===== config.mk =====
export PLATFORM = ihp-sg13g2
export DESIGN_NAME = bin_to_bcd_seq_flat
export DESIGN_NICKNAME = d
export VERILOG_FILES = /design/src/rtl/bcd_pkg.sv /design/src/rtl/bin_to_bcd_seq_if.sv /design/src/rtl/bcd_add3.sv /design/src/rtl/bin_to_bcd_seq.sv /design/src/flat_wrapper.sv
export SDC_FILE = /design/constraint.sdc
export NUM_CORES = 1
export LEC_CHECK = 0
export BUFFER_PORTS_ARGS = -buffer_cell sg13g2_buf_2
export CORE_ASPECT_RATIO = 1.25
export CORE_MARGIN = 22
export CORE_UTILIZATION = 62
export DETAILED_ROUTE_END_ITERATION = 12
export GPL_TIMING_DRIVEN = 0
export HOLD_SLACK_MARGIN = 0.05
export PLACE_DENSITY_LB_ADDON = 0.05
export SLEW_MARGIN = 10
export SYNTH_ARGS = -nofsm -noshare
export SYNTH_HDL_FRONTEND = slang
export SYNTH_SLANG_ARGS = --single-unit

===== constraint.sdc =====
create_clock -name clk -period 1.2 [get_ports clk]
set_input_delay 0 -clock clk [delete_from_list [all_inputs] [get_ports clk]]
set_output_delay 0 -clock clk [all_outputs]
set_load 0.02 [all_outputs]

===== src/rtl/bcd_pkg.sv =====
// rtl/bcd_pkg.sv - shared types, constants and sizing helper for bin_to_bcd_seq
package bcd_pkg;

    typedef enum logic [1:0] {
        IDLE,
        SHIFT,
        DONE
    } state_t;

    localparam logic [3:0] BCD_BLANK = 4'hF;

    // Number of decimal digits needed to represent 2^bin_w - 1.
    function automatic int min_digits(input int bin_w);
        longint unsigned max_v;
        int              d;
        max_v = (64'd1 << bin_w) - 64'd1;
        d     = 1;
        for (int i = 0; i < 20; i++) begin
            if (max_v >= 64'd10) begin
                max_v = max_v / 64'd10;
                d     = d + 1;
            end
        end
        return d;
    endfunction

endpackage


===== src/rtl/bin_to_bcd_seq_if.sv =====
// rtl/bin_to_bcd_seq_if.sv - start/result handshake bundle for bin_to_bcd_seq
interface bin_to_bcd_seq_if #(
    parameter int BIN_W  = 8,
    parameter int DIGITS = 3
);
    logic                  start;
    logic [BIN_W-1:0]      bin;
    logic                  busy;
    logic                  done;
    logic [4*DIGITS-1:0]   bcd;

    modport master (output start, output bin, input busy, input done, input bcd);
    modport slave  (input start, input bin, output busy, output done, output bcd);
endinterface


===== src/rtl/bcd_add3.sv =====
// rtl/bcd_add3.sv - double-dabble nibble adjust: values >= 5 get +3
module bcd_add3 (
    input  logic [3:0] i_nib,
    output logic [3:0] o_nib
);
    assign o_nib = (i_nib >= 4'd5) ? i_nib + 4'd3 : i_nib;
endmodule


===== src/rtl/bin_to_bcd_seq.sv =====
// rtl/bin_to_bcd_seq.sv - sequential double-dabble converter; BIN2BCD_BLANK_EN enables leading-zero blanking
module bin_to_bcd_seq
    import bcd_pkg::*;
#(
    parameter int BIN_W  = 8,
    parameter int DIGITS = 3
) (
    input  logic             clk,
    input  logic             rst_n,
    bin_to_bcd_seq_if.slave  bus
);
    localparam int SCR_W = 4 * DIGITS;
    localparam int CNT_W = $clog2(BIN_W + 1);

    if (BIN_W < 1 || BIN_W > 32) begin : g_bad_bin_w
        $error("bin_to_bcd_seq: BIN_W out of range 1..32");
    end
    if (DIGITS < min_digits(BIN_W)) begin : g_bad_digits
        $error("bin_to_bcd_seq: DIGITS too small for BIN_W");
    end

    // Zero digits above the most significant nonzero digit become blank; units never blank.
    function automatic logic [SCR_W-1:0] blank_digits(input logic [SCR_W-1:0] scr);
        logic [SCR_W-1:0] res;
        res = scr;
`ifdef BIN2BCD_BLANK_EN
        begin
            logic lead;
            lead = 1'b1;
            for (int d = DIGITS - 1; d >= 1; d--) begin
                if (lead && scr[4*d +: 4] == 4'd0) res[4*d +: 4] = BCD_BLANK;
                else                                lead = 1'b0;
            end
        end
`endif
        return res;
    endfunction

    localparam logic [SCR_W-1:0] BCD_RST = blank_digits('0);

    state_t                   r_state;
    state_t                   w_next;
    logic [BIN_W-1:0]         r_shift;
    logic [SCR_W-1:0]         r_scratch;
    logic [CNT_W-1:0]         r_cnt;
    logic                     r_busy;
    logic                     r_done;
    logic [SCR_W-1:0]         r_bcd;
    logic [SCR_W-1:0]         w_adj;
    logic [SCR_W+BIN_W-1:0]   w_cat;
    logic [SCR_W-1:0]         w_bcd_blank;

    for (genvar g = 0; g < DIGITS; g++) begin : g_add3
        bcd_add3 u_add3 (
            .i_nib (r_scratch[4*g +: 4]),
            .o_nib (w_adj[4*g +: 4])
        );
    end

    assign w_cat       = {w_adj, r_shift} << 1;
    assign w_bcd_blank = blank_digits(r_scratch);

    always_comb begin
        w_next = r_state;
        case (r_state)
            IDLE:    if (bus.start) w_next = SHIFT;
            SHIFT:   if (r_cnt == CNT_W'(1)) w_next = DONE;
            DONE:    w_next = IDLE;
            default: w_next = IDLE;
        endcase
    end

    always_ff @(posedge clk) begin
        if (!rst_n) begin
            r_state   <= IDLE;
            r_shift   <= '0;
            r_scratch <= '0;
            r_cnt     <= '0;
            r_busy    <= 1'b0;
            r_done    <= 1'b0;
            r_bcd     <= BCD_RST;
        end else begin
            r_state <= w_next;
            r_busy  <= (w_next != IDLE);
            r_done  <= (r_state == DONE);
            case (r_state)
                IDLE: begin
                    if (bus.start) begin
                        r_shift   <= bus.bin;
                        r_scratch <= '0;
                        r_cnt     <= CNT_W'(BIN_W);
                    end
                end
                SHIFT: begin
                    r_scratch <= w_cat[BIN_W +: SCR_W];
                    r_shift   <= w_cat[BIN_W-1:0];
                    r_cnt     <= r_cnt - CNT_W'(1);
                end
                DONE:    r_bcd <= w_bcd_blank;
                default: ;
            endcase
        end
    end

    assign bus.busy = r_busy;
    assign bus.done = r_done;
    assign bus.bcd  = r_bcd;

endmodule

===== src/flat_wrapper.sv =====
// flat-port wrapper written by rule: the top's interface ports become plain ports
module bin_to_bcd_seq_flat import bcd_pkg::*;
#(
    parameter int BIN_W  = 8,
    parameter int DIGITS = 3
)
  (clk, rst_n, bus_start, bus_bin, bus_busy, bus_done, bus_bcd);
  bin_to_bcd_seq_if #(.BIN_W(BIN_W), .DIGITS(DIGITS)) bus_i ();
  input  logic clk;
  input  logic rst_n;
  input wire logic [$bits(bus_i.start)-1:0] bus_start;
  input wire logic [$bits(bus_i.bin)-1:0] bus_bin;
  output wire logic [$bits(bus_i.busy)-1:0] bus_busy;
  output wire logic [$bits(bus_i.done)-1:0] bus_done;
  output wire logic [$bits(bus_i.bcd)-1:0] bus_bcd;
  assign bus_i.start = bus_start;
  assign bus_i.bin = bus_bin;
  assign bus_busy = bus_i.busy;
  assign bus_done = bus_i.done;
  assign bus_bcd = bus_i.bcd;
  bin_to_bcd_seq #(.BIN_W(BIN_W), .DIGITS(DIGITS)) u_core (.clk(clk), .rst_n(rst_n), .bus(bus_i));
endmodule

===== ihp-sg13g2_excerpts/config.mk =====
# From ihp-sg13g2/config.mk (excerpt)
# The design's config.mk overrides what is set with ?=.
export DONT_USE_CELLS += \
sg13g2_lgcp_1 \
sg13g2_sighold \
sg13g2_slgcp_1 \
sg13g2_dfrbp_2
export IO_PLACER_V ?= Metal2
export IO_PLACER_H ?= Metal3
export MIN_ROUTING_LAYER    ?= Metal2
export MAX_ROUTING_LAYER    ?= Metal5

===== ihp-sg13g2_excerpts/tech.lef =====
# From ihp-sg13g2/lef/sg13g2_tech.lef (excerpt)
LAYER Metal1
  TYPE ROUTING ;
  DIRECTION HORIZONTAL ;
  PITCH 0.42 ;
  WIDTH 0.16 ;
END Metal1
LAYER Metal2
  TYPE ROUTING ;
  DIRECTION VERTICAL ;
  PITCH 0.48 ;
  WIDTH 0.20 ;
END Metal2
LAYER Metal3
  TYPE ROUTING ;
  DIRECTION HORIZONTAL ;
  PITCH 0.42 ;
  WIDTH 0.20 ;
END Metal3
LAYER Metal4
  TYPE ROUTING ;
  DIRECTION VERTICAL ;
  PITCH 0.48 ;
  WIDTH 0.20 ;
END Metal4
LAYER Metal5
  TYPE ROUTING ;
  DIRECTION HORIZONTAL ;
  PITCH 0.42 ;
  WIDTH 0.20 ;
END Metal5
# From ihp-sg13g2/lef/sg13g2_stdcell.lef (excerpt)
SITE CoreSite
  CLASS CORE ;
  SIZE 0.48 BY 3.78 ;
END CoreSite

===== ihp-sg13g2_excerpts/setRC.tcl =====
# From ihp-sg13g2/setRC.tcl (excerpt)
# Resistance in kohm and capacitance in pF, per um of wire. Final timing uses extracted values instead.
set_layer_rc -layer Metal2 -resistance 2.53519E-03 -capacitance 1.69121E-04
set_layer_rc -layer Metal3 -resistance 1.54329E-03 -capacitance 1.82832E-04
set_layer_rc -layer Metal4 -resistance 6.31424E-04 -capacitance 1.66454E-04
set_layer_rc -layer Metal5 -resistance 6.84051E-04 -capacitance 8.57431E-05
set_wire_rc -signal -resistance 2.07259E-03 -capacitance 1.73072E-04
set_wire_rc -clock -resistance 2.48603E-03 -capacitance 1.44812E-04

===== ihp-sg13g2_excerpts/cells.lib =====
/* Excerpt of the cell library that the flow read, with its values unchanged. It holds, for a
   selection of cell families, the type with the most instances after synthesis (run 1). It also
   covers part of the worst setup path after synthesis (run 1). Some of that path's arcs have their
   delay table, in full. Everything else is left out. */
/* ihp-sg13g2/lib/sg13g2_stdcell_typ_1p20V_25C.lib */
library (sg13g2_stdcell_typ_1p20V_25C) {
  delay_model : table_lookup;
  capacitive_load_unit (1,pf);
  leakage_power_unit : "1pW";
  time_unit : "1ns";
  voltage_unit : "1V";
  nom_temperature : 25;
  nom_voltage : 1.2;
  operating_conditions (sg13g2_stdcell_typ_1p20V_25C) {
    process : 1;
    temperature : 25;
    voltage : 1.2;
  }
  lu_table_template (TIMING_DELAY_7x7ds1) {
    variable_1 : input_net_transition;
    variable_2 : total_output_net_capacitance;
  }
  cell (sg13g2_and2_1) {
    area : 9.072;
    cell_leakage_power : 137.61;
    pin (X) {
      direction : "output";
      function : "(A*B)";
    }
    pin (A) {
      direction : "input";
      capacitance : 0.00254256;
    }
    pin (B) {
      direction : "input";
      capacitance : 0.00253612;
    }
  }
  cell (sg13g2_buf_2) {
    area : 9.072;
    pin (X) {
      direction : "output";
      function : "A";
      timing () {
        related_pin : "A";
        timing_sense : positive_unate;
        timing_type : combinational;
        cell_fall (TIMING_DELAY_7x7ds1) {
          index_1 ("0.0186, 0.0966, 0.174, 0.3294, 0.6408, 1.263, 2.5074");
          index_2 ("0.001, 0.0468, 0.078, 0.1296, 0.216, 0.36, 0.6");
          values ( \
            "0.0610477, 0.122568, 0.157706, 0.215185, 0.311077, 0.470558, 0.736255", \
            "0.0973287, 0.160149, 0.195372, 0.252816, 0.348678, 0.508213, 0.773823", \
            "0.121182, 0.185907, 0.221283, 0.278717, 0.374545, 0.533945, 0.799671", \
            "0.154834, 0.224317, 0.259635, 0.317004, 0.4127, 0.572011, 0.837483", \
            "0.200369, 0.278554, 0.314848, 0.371552, 0.466412, 0.625818, 0.890958", \
            "0.25536, 0.348347, 0.386094, 0.442896, 0.537948, 0.696205, 0.961124", \
            "0.323575, 0.436744, 0.478766, 0.539276, 0.635419, 0.794093, 1.05872" \
          );
        }
      }
    }
    pin (A) {
      direction : "input";
      capacitance : 0.00261926;
    }
  }
  cell (sg13g2_dfrbpq_1) {
    area : 48.9888;
    cell_leakage_power : 510.516;
    pin (Q) {
      direction : "output";
      function : "IQ";
      timing () {
        related_pin : "CLK";
        timing_sense : non_unate;
        timing_type : rising_edge;
        cell_rise (TIMING_DELAY_7x7ds1) {
          index_1 ("0.0186, 0.0966, 0.174, 0.3294, 0.6408, 1.263, 2.5074");
          index_2 ("0.001, 0.0234, 0.039, 0.0648, 0.108, 0.18, 0.3");
          values ( \
            "0.156312, 0.221556, 0.264872, 0.336742, 0.456284, 0.655461, 0.98727", \
            "0.193883, 0.259702, 0.303134, 0.374646, 0.494267, 0.693571, 1.02603", \
            "0.219552, 0.28525, 0.328671, 0.400172, 0.519756, 0.718981, 1.05283", \
            "0.258003, 0.323679, 0.367198, 0.438686, 0.558207, 0.75734, 1.0894", \
            "0.313349, 0.378983, 0.422406, 0.494019, 0.613563, 0.812697, 1.14462", \
            "0.389671, 0.455303, 0.498808, 0.570266, 0.689911, 0.889149, 1.22102", \
            "0.492522, 0.55849, 0.601935, 0.673454, 0.793027, 0.992345, 1.32417" \
          );
        }
      }
    }
    pin (CLK) {
      direction : "input";
      capacitance : 0.00276968;
    }
    pin (D) {
      direction : "input";
      capacitance : 0.00141962;
    }
    pin (RESET_B) {
      direction : "input";
      capacitance : 0.00508666;
    }
    ff (IQ,IQN) {
      clear : "RESET_B'";
      clocked_on : "CLK";
      next_state : "D";
    }
  }
  cell (sg13g2_nand2_1) {
    area : 7.2576;
    cell_leakage_power : 81.2456;
    pin (Y) {
      direction : "output";
      function : "!(A*B)";
    }
    pin (A) {
      direction : "input";
      capacitance : 0.00288593;
    }
    pin (B) {
      direction : "input";
      capacitance : 0.00297812;
    }
  }
  cell (sg13g2_nand3b_1) {
    area : 12.7008;
    pin (Y) {
      direction : "output";
      function : "!(!A_N*B*C)";
      timing () {
        related_pin : "B";
        timing_sense : negative_unate;
        timing_type : combinational;
        cell_fall (TIMING_DELAY_7x7ds1) {
          index_1 ("0.0186, 0.0966, 0.174, 0.3294, 0.6408, 1.263, 2.5074");
          index_2 ("0.001, 0.0234, 0.039, 0.0648, 0.108, 0.18, 0.3");
          values ( \
            "0.0562315, 0.19242, 0.285745, 0.439816, 0.697499, 1.12695, 1.84265", \
            "0.0810279, 0.225939, 0.319727, 0.47418, 0.73225, 1.16213, 1.87851", \
            "0.0980159, 0.25704, 0.352557, 0.507577, 0.765987, 1.19567, 1.91296", \
            "0.121287, 0.31072, 0.413477, 0.572987, 0.832639, 1.26295, 1.97972", \
            "0.153734, 0.397579, 0.516569, 0.692803, 0.964421, 1.39853, 2.11516", \
            "0.200712, 0.527741, 0.677613, 0.888549, 1.195, 1.65775, 2.38904", \
            "0.271947, 0.712413, 0.913553, 1.18291, 1.56147, 2.09513, 2.89043" \
          );
        }
      }
    }
    pin (A_N) {
      direction : "input";
      capacitance : 0.00222256;
    }
    pin (B) {
      direction : "input";
      capacitance : 0.00297309;
    }
    pin (C) {
      direction : "input";
      capacitance : 0.00298984;
    }
  }
  cell (sg13g2_nor2_1) {
    area : 7.2576;
    cell_leakage_power : 82.9235;
    pin (Y) {
      direction : "output";
      function : "!(A+B)";
    }
    pin (A) {
      direction : "input";
      capacitance : 0.00304068;
    }
    pin (B) {
      direction : "input";
      capacitance : 0.00291906;
    }
  }
  cell (sg13g2_o21ai_1) {
    area : 9.072;
    cell_leakage_power : 126.64;
    pin (Y) {
      direction : "output";
      function : "!((A1+A2)*B1)";
    }
    pin (A1) {
      direction : "input";
      capacitance : 0.00337155;
    }
    pin (A2) {
      direction : "input";
      capacitance : 0.0033406;
    }
    pin (B1) {
      direction : "input";
      capacitance : 0.00320963;
    }
  }
}

# [After elaboration in Yosys (flattened, before gate mapping)]
# Cells that the tools add are included.
[totals] regBits=40 out_inout_bits=14 wordCells=34
[op_classes] addsub=4 order_cmp=3 eq_ne=4 muxes=12 reduce_logical=4
[op_table] operator="$pmux W12 S2" n=1
[op_table] operator="$pmux W8 S2" n=1
[op_table] operator="$ge A4 B3 Y1 const B" n=3
[op_table] operator="$mux W12" n=1
[op_table] operator="$mux W4" n=3
[op_table] operator="$add A4 B2 Y4 const B" n=2
[op_table] operator="$mux W8" n=1
[op_table] operator="$pmux W4 S2" n=1
[op_table] operator="$eq A4 B1 Y1 const B" n=1
[op_table] operator="$mux W2" n=2
[op_table] operator="$pmux W2 S2" n=1
[op_table] operator="$reduce_bool A2 Y1" n=2
[op_table] operator="$sub A4 B1 Y4 const B" n=1
[op_table] operator="$add A3 B2 Y3 const B" n=1
[op_table] operator="$mux W3" n=1
[op_table] operator="$eq A2 B1 Y1 const B" n=1
[op_table] operator="$eq A2 B2 Y1 const B" n=1
[op_table] operator="$logic_not A2 Y1" n=1
[op_table] operator="$ne A2 B2 Y1 const B" n=1
[op_table] operator="$reduce_and A2 Y1" n=1

# [Longest topological paths before layout]
# Gate-level depths: netlist (run 1).
[depth] depth_word=4 mapped_depth=6 mapped_depth_nobuf=4

# [Modules after synthesis]
# From an unflattened synthesis (run 1), not the netlist that was laid out.
[hier_totals] cells_unflattened=218 hier_area_um2=3882.7
[by_module_without_submodules] module="bin_to_bcd_seq" n_inst=1 cells_per_inst=179 area_each_um2=3452.8 seq_area_each_um2=1959.6
[by_module_without_submodules] module="bcd_add3" n_inst=3 cells_per_inst=13 area_each_um2=143.3 seq_area_each_um2=0.0

# [Least setup slack after synthesis (run 1)]
# OpenSTA, ideal clock, no wires.
[synth_path] path_kind="reg-to-reg" from="register u_core.r_state[0]" to="register u_core.r_scratch[3]" setup_ps=127 arrival_ps=659 path_slack_ps=414 stages_incl_launch_ff=7 path_cell_list="dfrbpq_1 buf_8 nand3b_1 buf_2 nor3_1 o21ai_1 o21ai_1"
[synth_via] elab_chain_len=3 elab_cells_between_ends=6
[synth_lines] element="start: declaration" line_no="bin_to_bcd_seq.sv:41" rtl="state_t r_state;"
[synth_lines] element="start signal: assignment" line_no="bin_to_bcd_seq.sv:83" rtl="r_state <= w_next;"
[synth_lines] element="$eq A2 B1 Y1 / $logic_not A2 Y1 (equally long branches)" line_no="bin_to_bcd_seq.sv:86" rtl="case (r_state)"
[synth_lines] element="$reduce_bool A2 Y1 (no line) / $ne A2 B2 Y1 (equally long branches)"
[synth_lines] element="$reduce_and A2 Y1 (no line)"
[synth_lines] element="end signal: assignment" line_no="bin_to_bcd_seq.sv:95" rtl="r_scratch <= w_cat[BIN_W +: SCR_W];"
[synth_lines] element="end: declaration" line_no="bin_to_bcd_seq.sv:44" rtl="logic [SCR_W-1:0] r_scratch;"
# Several ways; a longest one is shown, not always the timed one.
# A chain may end at the register's enable or synchronous reset.

# [Worst setup path in the final report (run 1)]
[layout_path] from="input bus_start" to="register u_core.r_scratch[6]"
[layout_via] elab_chain_len=2
[layout_lines] element="start: declaration" line_no="flat_wrapper.sv:11" rtl="input wire logic [$bits(bus_i.start)-1:0] bus_start;"
[layout_lines] element="$ne A2 B2 Y1 (no line)"
[layout_lines] element="$reduce_and A2 Y1 (no line)"
# No other way between the ends.

# [Use of the excerpt's cells after synthesis (run 1)]
[synth_cell_usage] lib_cell="dfrbpq_1" n=40 area_um2=1959.6
[synth_cell_usage] lib_cell="o21ai_1" n=25 area_um2=226.8
[synth_cell_usage] lib_cell="nor2_1" n=25 area_um2=181.4
[synth_cell_usage] lib_cell="and2_1" n=15 area_um2=136.1
[synth_cell_usage] lib_cell="nand2_1" n=14 area_um2=101.6
[synth_cell_usage] lib_cell="nand3b_1" n=4 area_um2=50.8
[synth_cell_usage] lib_cell="buf_2" n=4 area_um2=36.3
[synth_cell_usage] lib_cell="other types (21)" n=71 area_um2=879.7
[synth_cell_usage] lib_cell="all cells" n=198 area_um2=3572.3

# [Slew, load and delay along the worst setup path after synthesis (run 1)]
# OpenSTA, ideal clock, no wires.
[synth_path_start] path_kind="reg-to-reg" launch_clk_at_ns=0.0000
[synth_path_arcs] lib_cell="dfrbpq_1" arc="CLK->Q" edge_in_out="rise->rise" input_slew_ns=0.0000 fanout=3 load_pF=0.0169 arc_delay_ns=0.1936 t_out_ns=0.1936
[synth_path_arcs] lib_cell="buf_8" arc="A->X" edge_in_out="rise->rise" input_slew_ns=0.0783 fanout=10 load_pF=0.0294 arc_delay_ns=0.0960 t_out_ns=0.2897
[synth_path_arcs] lib_cell="nand3b_1" arc="B->Y" edge_in_out="rise->fall" input_slew_ns=0.0307 fanout=1 load_pF=0.0026 arc_delay_ns=0.0697 t_out_ns=0.3594
[synth_path_arcs] lib_cell="buf_2" arc="A->X" edge_in_out="fall->fall" input_slew_ns=0.0505 fanout=5 load_pF=0.0145 arc_delay_ns=0.0941 t_out_ns=0.4536
[synth_path_arcs] lib_cell="nor3_1" arc="B->Y" edge_in_out="fall->rise" input_slew_ns=0.0361 fanout=1 load_pF=0.0035 arc_delay_ns=0.0995 t_out_ns=0.5531
[synth_path_arcs] lib_cell="o21ai_1" arc="A2->Y" edge_in_out="rise->fall" input_slew_ns=0.0884 fanout=1 load_pF=0.0031 arc_delay_ns=0.0701 t_out_ns=0.6231
[synth_path_arcs] lib_cell="o21ai_1" arc="B1->Y" edge_in_out="fall->rise" input_slew_ns=0.0446 fanout=1 load_pF=0.0014 arc_delay_ns=0.0357 t_out_ns=0.6588
[synth_capture] arrival_ns=0.6588 t_required_ns=1.0729 path_slack_ns=0.4141

==> results of run 1 <==
[per-layer routing]
metal | global-route usage | part of all wire | vias up
Metal2 | 0.178 | 0.59 | 665
Metal4 | 0.00174 | 0.044 | 0
Metal3 | 0.0848 | 0.37 | 47
Metal1 | - | - | 844
Metal5 | 0 | 0 | -
[worst paths after layout]
kind / from / endpoint / slack [ns] / depth (start not counted)
max: bus_start / u_core.r_scratch[6] / 0.08 / 9
min: bus_bin[5] / u_core.r_shift[5] / 0.07 / 4
max reg2reg: u_core.r_state[0] / u_core.r_scratch[4] / 0.10 / 7
min reg2reg: u_core.r_shift[5] / u_core.r_shift[5] / 0.31 / 2
[power groups by stage]
stage | combinational, mW | sequential, mW | clock [mW]
final | 0.189 | 1.88 | 0.560
after global routing | 0.211 | 1.88 | 0.616
after CTS | 0.185 | 1.88 | 0.573
after detailed placement | 0.176 | 1.90 | 0
after global placement | 0.166 | 1.90 | 0
after floorplan | 0.128 | 1.89 | 0
[sequential cells by signal, indices dropped and copies added, names as in the netlist]
signal / flops
u_core.bus.bcd: 12
u_core.r_scratch: 12
u_core.r_cnt: 4
u_core.bus.done: 1
u_core.r_state: 2
u_core.bus.busy: 1
u_core.r_shift: 8
[cell usage after synthesis (all sizes together)]
cell type / number / area share
or2: 4 / 0.011
dfrbpq: 40 / 0.55
inv: 7 / 0.012
a221oi: 4 / 0.016
nand3: 1 / 0.0025
a21oi: 12 / 0.032
and3: 2 / 0.0071
tiehi: 1 / 0.0020
a21o: 1 / 0.0036
nand2: 16 / 0.035
nor2: 25 / 0.051
mux2: 12 / 0.061
a22oi: 7 / 0.021
nor2b: 2 / 0.0051
buf: 11 / 0.047
xor2: 2 / 0.0081
o21ai: 25 / 0.063
nor3: 5 / 0.013
nor4: 2 / 0.0091
and2: 15 / 0.038
nand3b: 4 / 0.014
[layout by cell type, fill, tap and decap left out, drive strengths merged]
cell,synthesis,layout
a21o,1,1
a21oi,12,12
a221oi,4,4
a22oi,7,7
and2,15,15
and3,2,2
buf,11,55
dfrbpq,40,40
dlygate4sd3,0,3
inv,7,7
mux2,12,12
nand2,16,16
nand3,1,1
nand3b,4,4
nor2,25,25
nor2b,2,2
nor3,5,5
nor4,2,2
o21ai,25,25
or2,4,4
tiehi,1,40
xor2,2,2
[critical path: cells and delay by family]
family | cells | cell delay, ns
buf+inv | 5 | 0.80
simple gates | 2 | 0.27
compound gates | 2 | 0.16
[cell type report]
type | count | area share
buffer | 11 | 0.0389
clock buffer | 9 | 0.0301
inverter | 7 | 0.00962
multi-input combinational | 139 | 0.321
sequential | 40 | 0.452
tie | 40 | 0.0669
timing repair buffer | 38 | 0.0815
[repair_timing]
item	in CTS	in global routing
hold buffers	3	0
resized for setup	3	2
setup endpoints to repair	16	10
pin swaps	0	1
endpoints found under the hold margin	4	0
setup buffers	0	2
[kinds of logic after synthesis]
| logic type | after synthesis |
|---|---|
| buffers and inverters | 18 |
| flip-flops | 40 |
| XOR/XNOR | 2 |
| AO/OA/AOI/OAI | 49 |
| other | 1 |
| multiplexers | 12 |
| AND/OR/NAND/NOR | 76 |
==> results.toml, run 1 <==
[status]
status = "complete, no violations"

[synthesis]
ys_seq_elements = 40
synthCells = 198
yosys.area_share.simple = 0.185
yosys_warnings = 1
synth_xor_area_frac = 0.00813
synth_comb_area_leader = "simple AND/OR/NAND/NOR gates"
synth_mux_area_frac = 0.0609
seq_area_frac_synth = 0.549
avgSynthCellArea_um2 = 18.0
synth_compound_area_frac = 0.137
yosys.cell_types.count = 28
syn-cell-area_mm2 = 0.00357

[timing]
fin_crit_ns = 1.12
hold_violations = 0
setup_viol = 0
setup_tns_ns = 0
tightest_slew_ns = 0.192
drv_fanout = 0
rsz0062_at_grt = "false"
post-route-period-util = 0.934
layout_setup_ws_ns = 0.0790
finalHoldWorstSlack_ns = 0.0699
clock-skew-final_ns = 0.00347
maxSlewHeadroom = 0.923
slew_violations = 0
timing.fmax_ghz = 0.892

[die]
die_x_um = 112
tapCellCount = 0
coreArea_mm2 = 0.00563
num_rows = 22
start_util = 0.635
die_y_um = 129
io_pins = 25
die-area_mm2 = 0.0144

[cells_and_area]
fillerInstances = 252
multi_input_area_mm2 = 0.00140
nets = 297
instances_no_fill = 284
n_antenna_cell = 0
seq_area_mm2 = 0.00196
final_core_util = 0.771
area_delta_synth_final_pct = 21.5
finalInstanceArea_mm2 = 0.00434
drive_gt1_frac = 0.187

[placement]
hpwl_um = 4520
place_area_mm2 = 0.00414
dpl.cell_count = 270
io_buffers = 23
pre_cts_ws_ns = -0.0773
gp_congestion = 0.487

[setup_path]
crit_slowest_cell = "dlygate4sd3_1"
cp.arrival_ns = 1.22
path_max_fanout = 8
setup.worst_path.end_class = "register"
cp.required_ns = 1.30
slowest_delay_ns = 0.38
cp_common_cell = "buf_8"
criticalPathCategory = "primary input to register"
path_cells = "dlygate4sd3_1 -> buf_8 -> buf_1 -> or2_2 -> a21oi_2 -> buf_8 -> buf_2 -> nand2_1 -> o21ai_1"
startpoint_type = "primary input"

[power_and_ir_drop]
p_leak_nw = 106
clkPwrFrac = 0.213
power.density_mw_per_mm2 = 605
p_sw_frac = 0.157
p_seq_frac = 0.715
combPwrFrac = 0.072
power_mw = 2.63
internal_power_mw = 2.22
ir_drop_mv = 4.50
p_sw_mw = 0.413

[cts]
cts-root-buf = "buf_4"
clk_latency_ns = 0.23
clock-sinks = 40
clk_pin_slew_ns = 0.04
cts_buffer_depth = 2
htree_num_levels = 3
cts_buffers = 9
cts_tree = "built"

[global_routing]
grt_pass1_wl_um = 9590
antenna_found_initial = 0
grt_overflow = 0
grt_pass1_vias = 1572
grt_max_degree = 9
track_usage = 0.0627

[drt]
metal2_length_um = 3520
firstDrtPassIters = 4
drcViolationCount = 0
drt-vias-per-instance = 5.48
routed_wl_um = 5990
metal3_length_um = 2200
vias = 1556
route.metal4.wl_um = 265
drt_iter0_markers = 93
wire_per_inst_um = 21.1
ant_nets = 0

[run]
drv_cap = 0

[min_path]
hold_path_class = "primary input to register"
(Power assumes the default switching activity.)
==> run 2, diff against run 1 <==
Settings changed: CORE_UTILIZATION 62 to 60, PLACE_DENSITY_LB_ADDON 0.05 to 0.12.
==> results.toml, run 2 (synthesis gave the netlist of run 1 again) <==
[timing]
setup_viol = 0
tightest_slew_ns = 0.184
fin_crit_ns = 1.10
post-route-period-util = 0.919
slew_violations = 0
maxSlewHeadroom = 0.927
rsz0062_at_grt = "false"
hold_violations = 0
layout_setup_ws_ns = 0.0967
clock-skew-final_ns = 0.00422
timing.fmax_ghz = 0.906
drv_fanout = 0

[drt]
ant_nets = 0
vias = 1554
wire_per_inst_um = 20.8
drt_iter0_markers = 53
routed_wl_um = 5900
drt-vias-per-instance = 5.47
firstDrtPassIters = 4
drcViolationCount = 0

[global_routing]
grt_pass1_vias = 1559
grt_max_degree = 9
grt_overflow = 0
grt_pass1_wl_um = 9580
track_usage = 0.0594
antenna_found_initial = 0

[cells_and_area]
final_cell_mix = "tiehi (40), dfrbpq_1 (39), buf_2 (33), nor2_1 (25), o21ai_1 (25)"
final_common_cell = "tiehi"
finalInstanceArea_mm2 = 0.00435
area_delta_synth_final_pct = 21.7
fillerInstances = 249
drive_gt1_frac = 0.194
n_antenna_cell = 0
nets = 297

[setup_path]
cp.required_ns = 1.29
criticalPathCategory = "register to register"
cp.arrival_ns = 1.19
startpoint_type = "register"
path_max_fanout = 8
setup.worst_path.end_class = "register"

[placement]
place_area_mm2 = 0.00414
gp_congestion = 0.489
hpwl_um = 4490
pre_cts_ws_ns = -0.0984
io_buffers = 23

[cts]
clk_pin_slew_ns = 0.04
cts_tree = "built"
cts_buffer_depth = 2
htree_num_levels = 3
clock-sinks = 40
cts-root-buf = "buf_4"
cts_buffers = 9
clk_latency_ns = 0.22

[die]
start_util = 0.626
coreArea_mm2 = 0.00571
tapCellCount = 0
num_rows = 22
die-area_mm2 = 0.0147
die_y_um = 130
die_x_um = 113
io_pins = 25

[status]
status = "complete, no violations"

[power_and_ir_drop]
clkPwrFrac = 0.211
p_leak_nw = 112
ir_drop_mv = 4.77
p_sw_mw = 0.405
power.density_mw_per_mm2 = 603
power_mw = 2.62
p_seq_frac = 0.717
internal_power_mw = 2.22
combPwrFrac = 0.072
p_sw_frac = 0.154

[min_path]
hold_path_class = "primary input to register"

[run]
drv_cap = 0
-- run 2: cell types whose count changed in the layout (fill, tap and decap cells not counted) --
cell	delta
inv_4	+1
inv_2	-1
buf_1	-1
dfrbpq_2	+1
buf_2	+1
dfrbpq_1	-1
-- run 2: metrics by stage --
step / cells / util / hold slack, ns / TNS [ns]
3_5_place_dp: 270 / 0.725 / 0.193 / -0.913
5_1_grt: 284 / 0.762 / 0.0751 / 0
3_3_place_gp: 260 / 0.712 / 0.185 / 0
4_1_cts: 282 / 0.757 / 0.0566 / 0
6_report: 284 / 0.762 / 0.0712 / 0
2_1_floorplan: 237 / - / 0.114 / 0
-- run 2: area by class of cell --
type | count | area [µm²] | area share
Timing Repair Buffer | 38 | 356 | 0.0818
Buffer | 11 | 169 | 0.0388
Tie cell | 40 | 290 | 0.0668
Inverter | 7 | 45.4 | 0.0104
Sequential cell | 40 | 1960 | 0.451
Multi-Input combinational cell | 139 | 1400 | 0.321
Clock buffer | 9 | 131 | 0.0301
-- run 2: critical path: stages, from the launching register on --
cell      delay (ns)
dfrbpq_2        0.22
buf_8           0.08
buf_2           0.11
nand3b_1        0.09
buf_2           0.12
buf_2           0.10
buf_2           0.13
o21ai_1         0.12
-- run 2: worst paths after layout --
| check | end | slack, ns | cells after the start | startpoint |
|---|---|---|---|---|
| max | u_core.r_scratch[4] | 0.1 | 7 | u_core.r_state[0] |
| min | u_core.r_shift[5] | 0.07 | 4 | bus_bin[5] |
| max reg2reg | u_core.r_scratch[4] | 0.1 | 7 | u_core.r_state[0] |
| min reg2reg | u_core.r_shift[5] | 0.32 | 2 | u_core.r_shift[5] |
-- run 2: power by group through the flow --
stage | clock (mW) | sequential (mW) | combinational (mW)
3_3_place_gp | 0 | 1.90 | 0.165
4_1_cts | 0.569 | 1.88 | 0.186
6_report | 0.553 | 1.88 | 0.189
2_1_floorplan | 0 | 1.89 | 0.128
3_5_place_dp | 0 | 1.90 | 0.178
5_1_grt | 0.609 | 1.88 | 0.211
-- run 2: repair_timing --
action / in CTS / in global routing
pin swaps: 0 / 1
endpoints found under the hold margin: 4 / 0
setup endpoints to repair: 16 / 13
resized for setup: 4 / 4
hold buffers: 3 / 0
setup buffers: 0 / 2
-- run 2: per-layer routing --
layer / share of wire / global-route usage / up-vias / wire, µm
Metal1: - / - / 849 / -
Metal2: 0.59 / 0.168 / 676 / 3480
Metal3: 0.37 / 0.0789 / 29 / 2210
Metal4: 0.036 / 0.000318 / 0 / 211
Metal5: 0 / 0 / - / 0
==> run 3, diff against run 2 <==
Settings changed: ABC_AREA set to 1.
==> results.toml, run 3 <==
[status]
status = "complete, no violations"

[timing]
setup_viol = 0
post-route-period-util = 0.913
tightest_slew_ns = 0.225
fin_crit_ns = 1.10
slew_violations = 0
rsz0062_at_grt = "false"
drv_fanout = 0
hold_violations = 0
clock-skew-final_ns = 0.00423
finalHoldWorstSlack_ns = 0.0780
maxSlewHeadroom = 0.910
timing.fmax_ghz = 0.912

[synthesis]
syn-cell-area_mm2 = 0.00349
yosysTopAreaCell = "dfrbpq_1"
seq_area_frac_synth = 0.562
synthFlopType = "dfrbpq_1"
yosys.cell_count.top_type = "dfrbpq_1"
ys_seq_elements = 40
synth_commonest_cells = "dfrbpq_1 (40), a21oi_1 (35), nand2_1 (32)"
yosys.cell_types.count = 27
synthCells = 207
yosys.area.top_type_share = 0.562
avgSynthCellArea_um2 = 16.8
netlist_top_cells_area = "dfrbpq_1 (56%), a21oi_1 (9.1%), nand2_1 (6.7%), o21ai_1 (4.2%), buf_8 (3.4%)"
yosys_warnings = 1

[die]
die_y_um = 129
die-area_mm2 = 0.0145
die_x_um = 112
io_pins = 25
coreArea_mm2 = 0.00563
num_rows = 22
start_util = 0.620
tapCellCount = 0

[cells_and_area]
final_core_util = 0.773
final_common_cell = "tiehi"
area_delta_synth_final_pct = 24.8
finalInstanceArea_mm2 = 0.00435
instances_no_fill = 298
final_cell_mix = "tiehi (40), dfrbpq_1 (39), a21oi_1 (35), nand2_1 (32), buf_2 (27)"
n_antenna_cell = 0
nets = 311
drive_gt1_frac = 0.195

[setup_path]
path_cells = "inv_1 -> nor2_2 -> buf_8 -> buf_2 -> buf_8 -> buf_2 -> nand3_1 -> a21oi_1"
path_buf_inv = 5
slowest_delay_ns = 0.22
criticalPathCategory = "register to register"
r2r_cells = 8
setup.worst_path.end_class = "register"
crit_family = "buffers and inverters"
cp.required_ns = 1.30
cp.arrival_ns = 1.19
path_max_fanout = 8
crit_cells = 8
crit_slowest_cell = "dfrbpq_2"
startpoint_type = "register"

[run]
drv_cap = 0

[min_path]
whs_path_depth = 5
hold_path_class = "primary input to register"

[placement]
gp_congestion = 0.473
hpwl_um = 4910
io_buffers = 23
place_area_mm2 = 0.00405
dpl.cell_count = 279

[power_and_ir_drop]
p_leak_nw = 101
power_mw = 2.64
ir_drop_mv = 6.16
power.density_mw_per_mm2 = 607

[global_routing]
grt_pass1_wl_um = 10100
grt_pass1_vias = 1610
antenna_found_initial = 0
track_usage = 0.0660
grt_overflow = 0
grt_max_degree = 9

[drt]
ant_nets = 0
drcViolationCount = 0
vias = 1623
drt_iter0_markers = 121
routed_wl_um = 6320
drt-vias-per-instance = 5.45
wire_per_inst_um = 21.2
firstDrtPassIters = 4

[cts]
cts-root-buf = "buf_4"
clk_latency_ns = 0.22
htree_num_levels = 3
cts_buffer_depth = 2
clock-sinks = 40
clk_pin_slew_ns = 0.04
cts_buffers = 9
cts_tree = "built"
run 3: cell families after synthesis:
| logic type | count (synthesis) | synth area share |
|---|---|---|
| and+or+nand+nor | 71 | 0.179 |
| AOI/OAI and AO/OA | 63 | 0.173 |
| DFF | 40 | 0.562 |
| buffers and inverters | 32 | 0.0843 |
| other | 1 | 0.00208 |
run 3: worst min-delay path, delay by kind of cell:
kind	cells	cell delay (ns)
AOI/OAI and AO/OA	1	0.09
buffers and inverters	2	0.10
and+or+nand+nor	2	0.08
run 3: where the power goes:
part           switching (mW)  internal, mW
Clock                   0.281         0.274
Sequential             0.0200          1.86
Combinational           0.112        0.0942
run 3: metrics by stage:
| stage | setup TNS (ns) | setup slack, ns |
|---|---|---|
| 2_1_floorplan | 0 | 0.427 |
| 3_3_place_gp | 0 | 0.297 |
| 3_5_place_dp | -0.447 | -0.0787 |
| 4_1_cts | 0 | 0.0655 |
| 5_1_grt | 0 | 0.0108 |
| 6_report | 0 | 0.104 |
run 3: what timing repair did:
| item | CTS | global route |
|---|---|---|
| setup buffers | 0 | 0 |
| hold endpoints to repair | 13 | 0 |
| pin swaps | 0 | 0 |
| endpoints found under the setup margin | 8 | 4 |
| gates resized for setup | 2 | 1 |
| hold buffers | 10 | 0 |
run 3: path summary, 6_finish.rpt:
path	from	endpoint	slack [ns]
max	u_core.r_state[0]	u_core.r_scratch[4]	0.10
min reg2reg	u_core.r_state[0]	u_core.bus.done	0.31
min	bus_start	u_core.r_shift[0]	0.08
max reg2reg	u_core.r_state[0]	u_core.r_scratch[4]	0.10
run 3: cell type report:
cell class | count | area, µm²
buffer | 11 | 172
clock buffer | 9 | 131
fill | 260 | 1280
inverter | 21 | 122
multi-input combinational | 134 | 1230
sequential | 40 | 1960
tie | 40 | 290
timing repair buffer | 43 | 448
run 3: metal layers:
metal | routed length [µm] | GRT usage | share of wire
Metal2 | 3830 | 0.202 | 0.61
Metal3 | 2260 | 0.0802 | 0.36
Metal4 | 218 | 0 | 0.035
Metal5 | 0 | 0 | 0
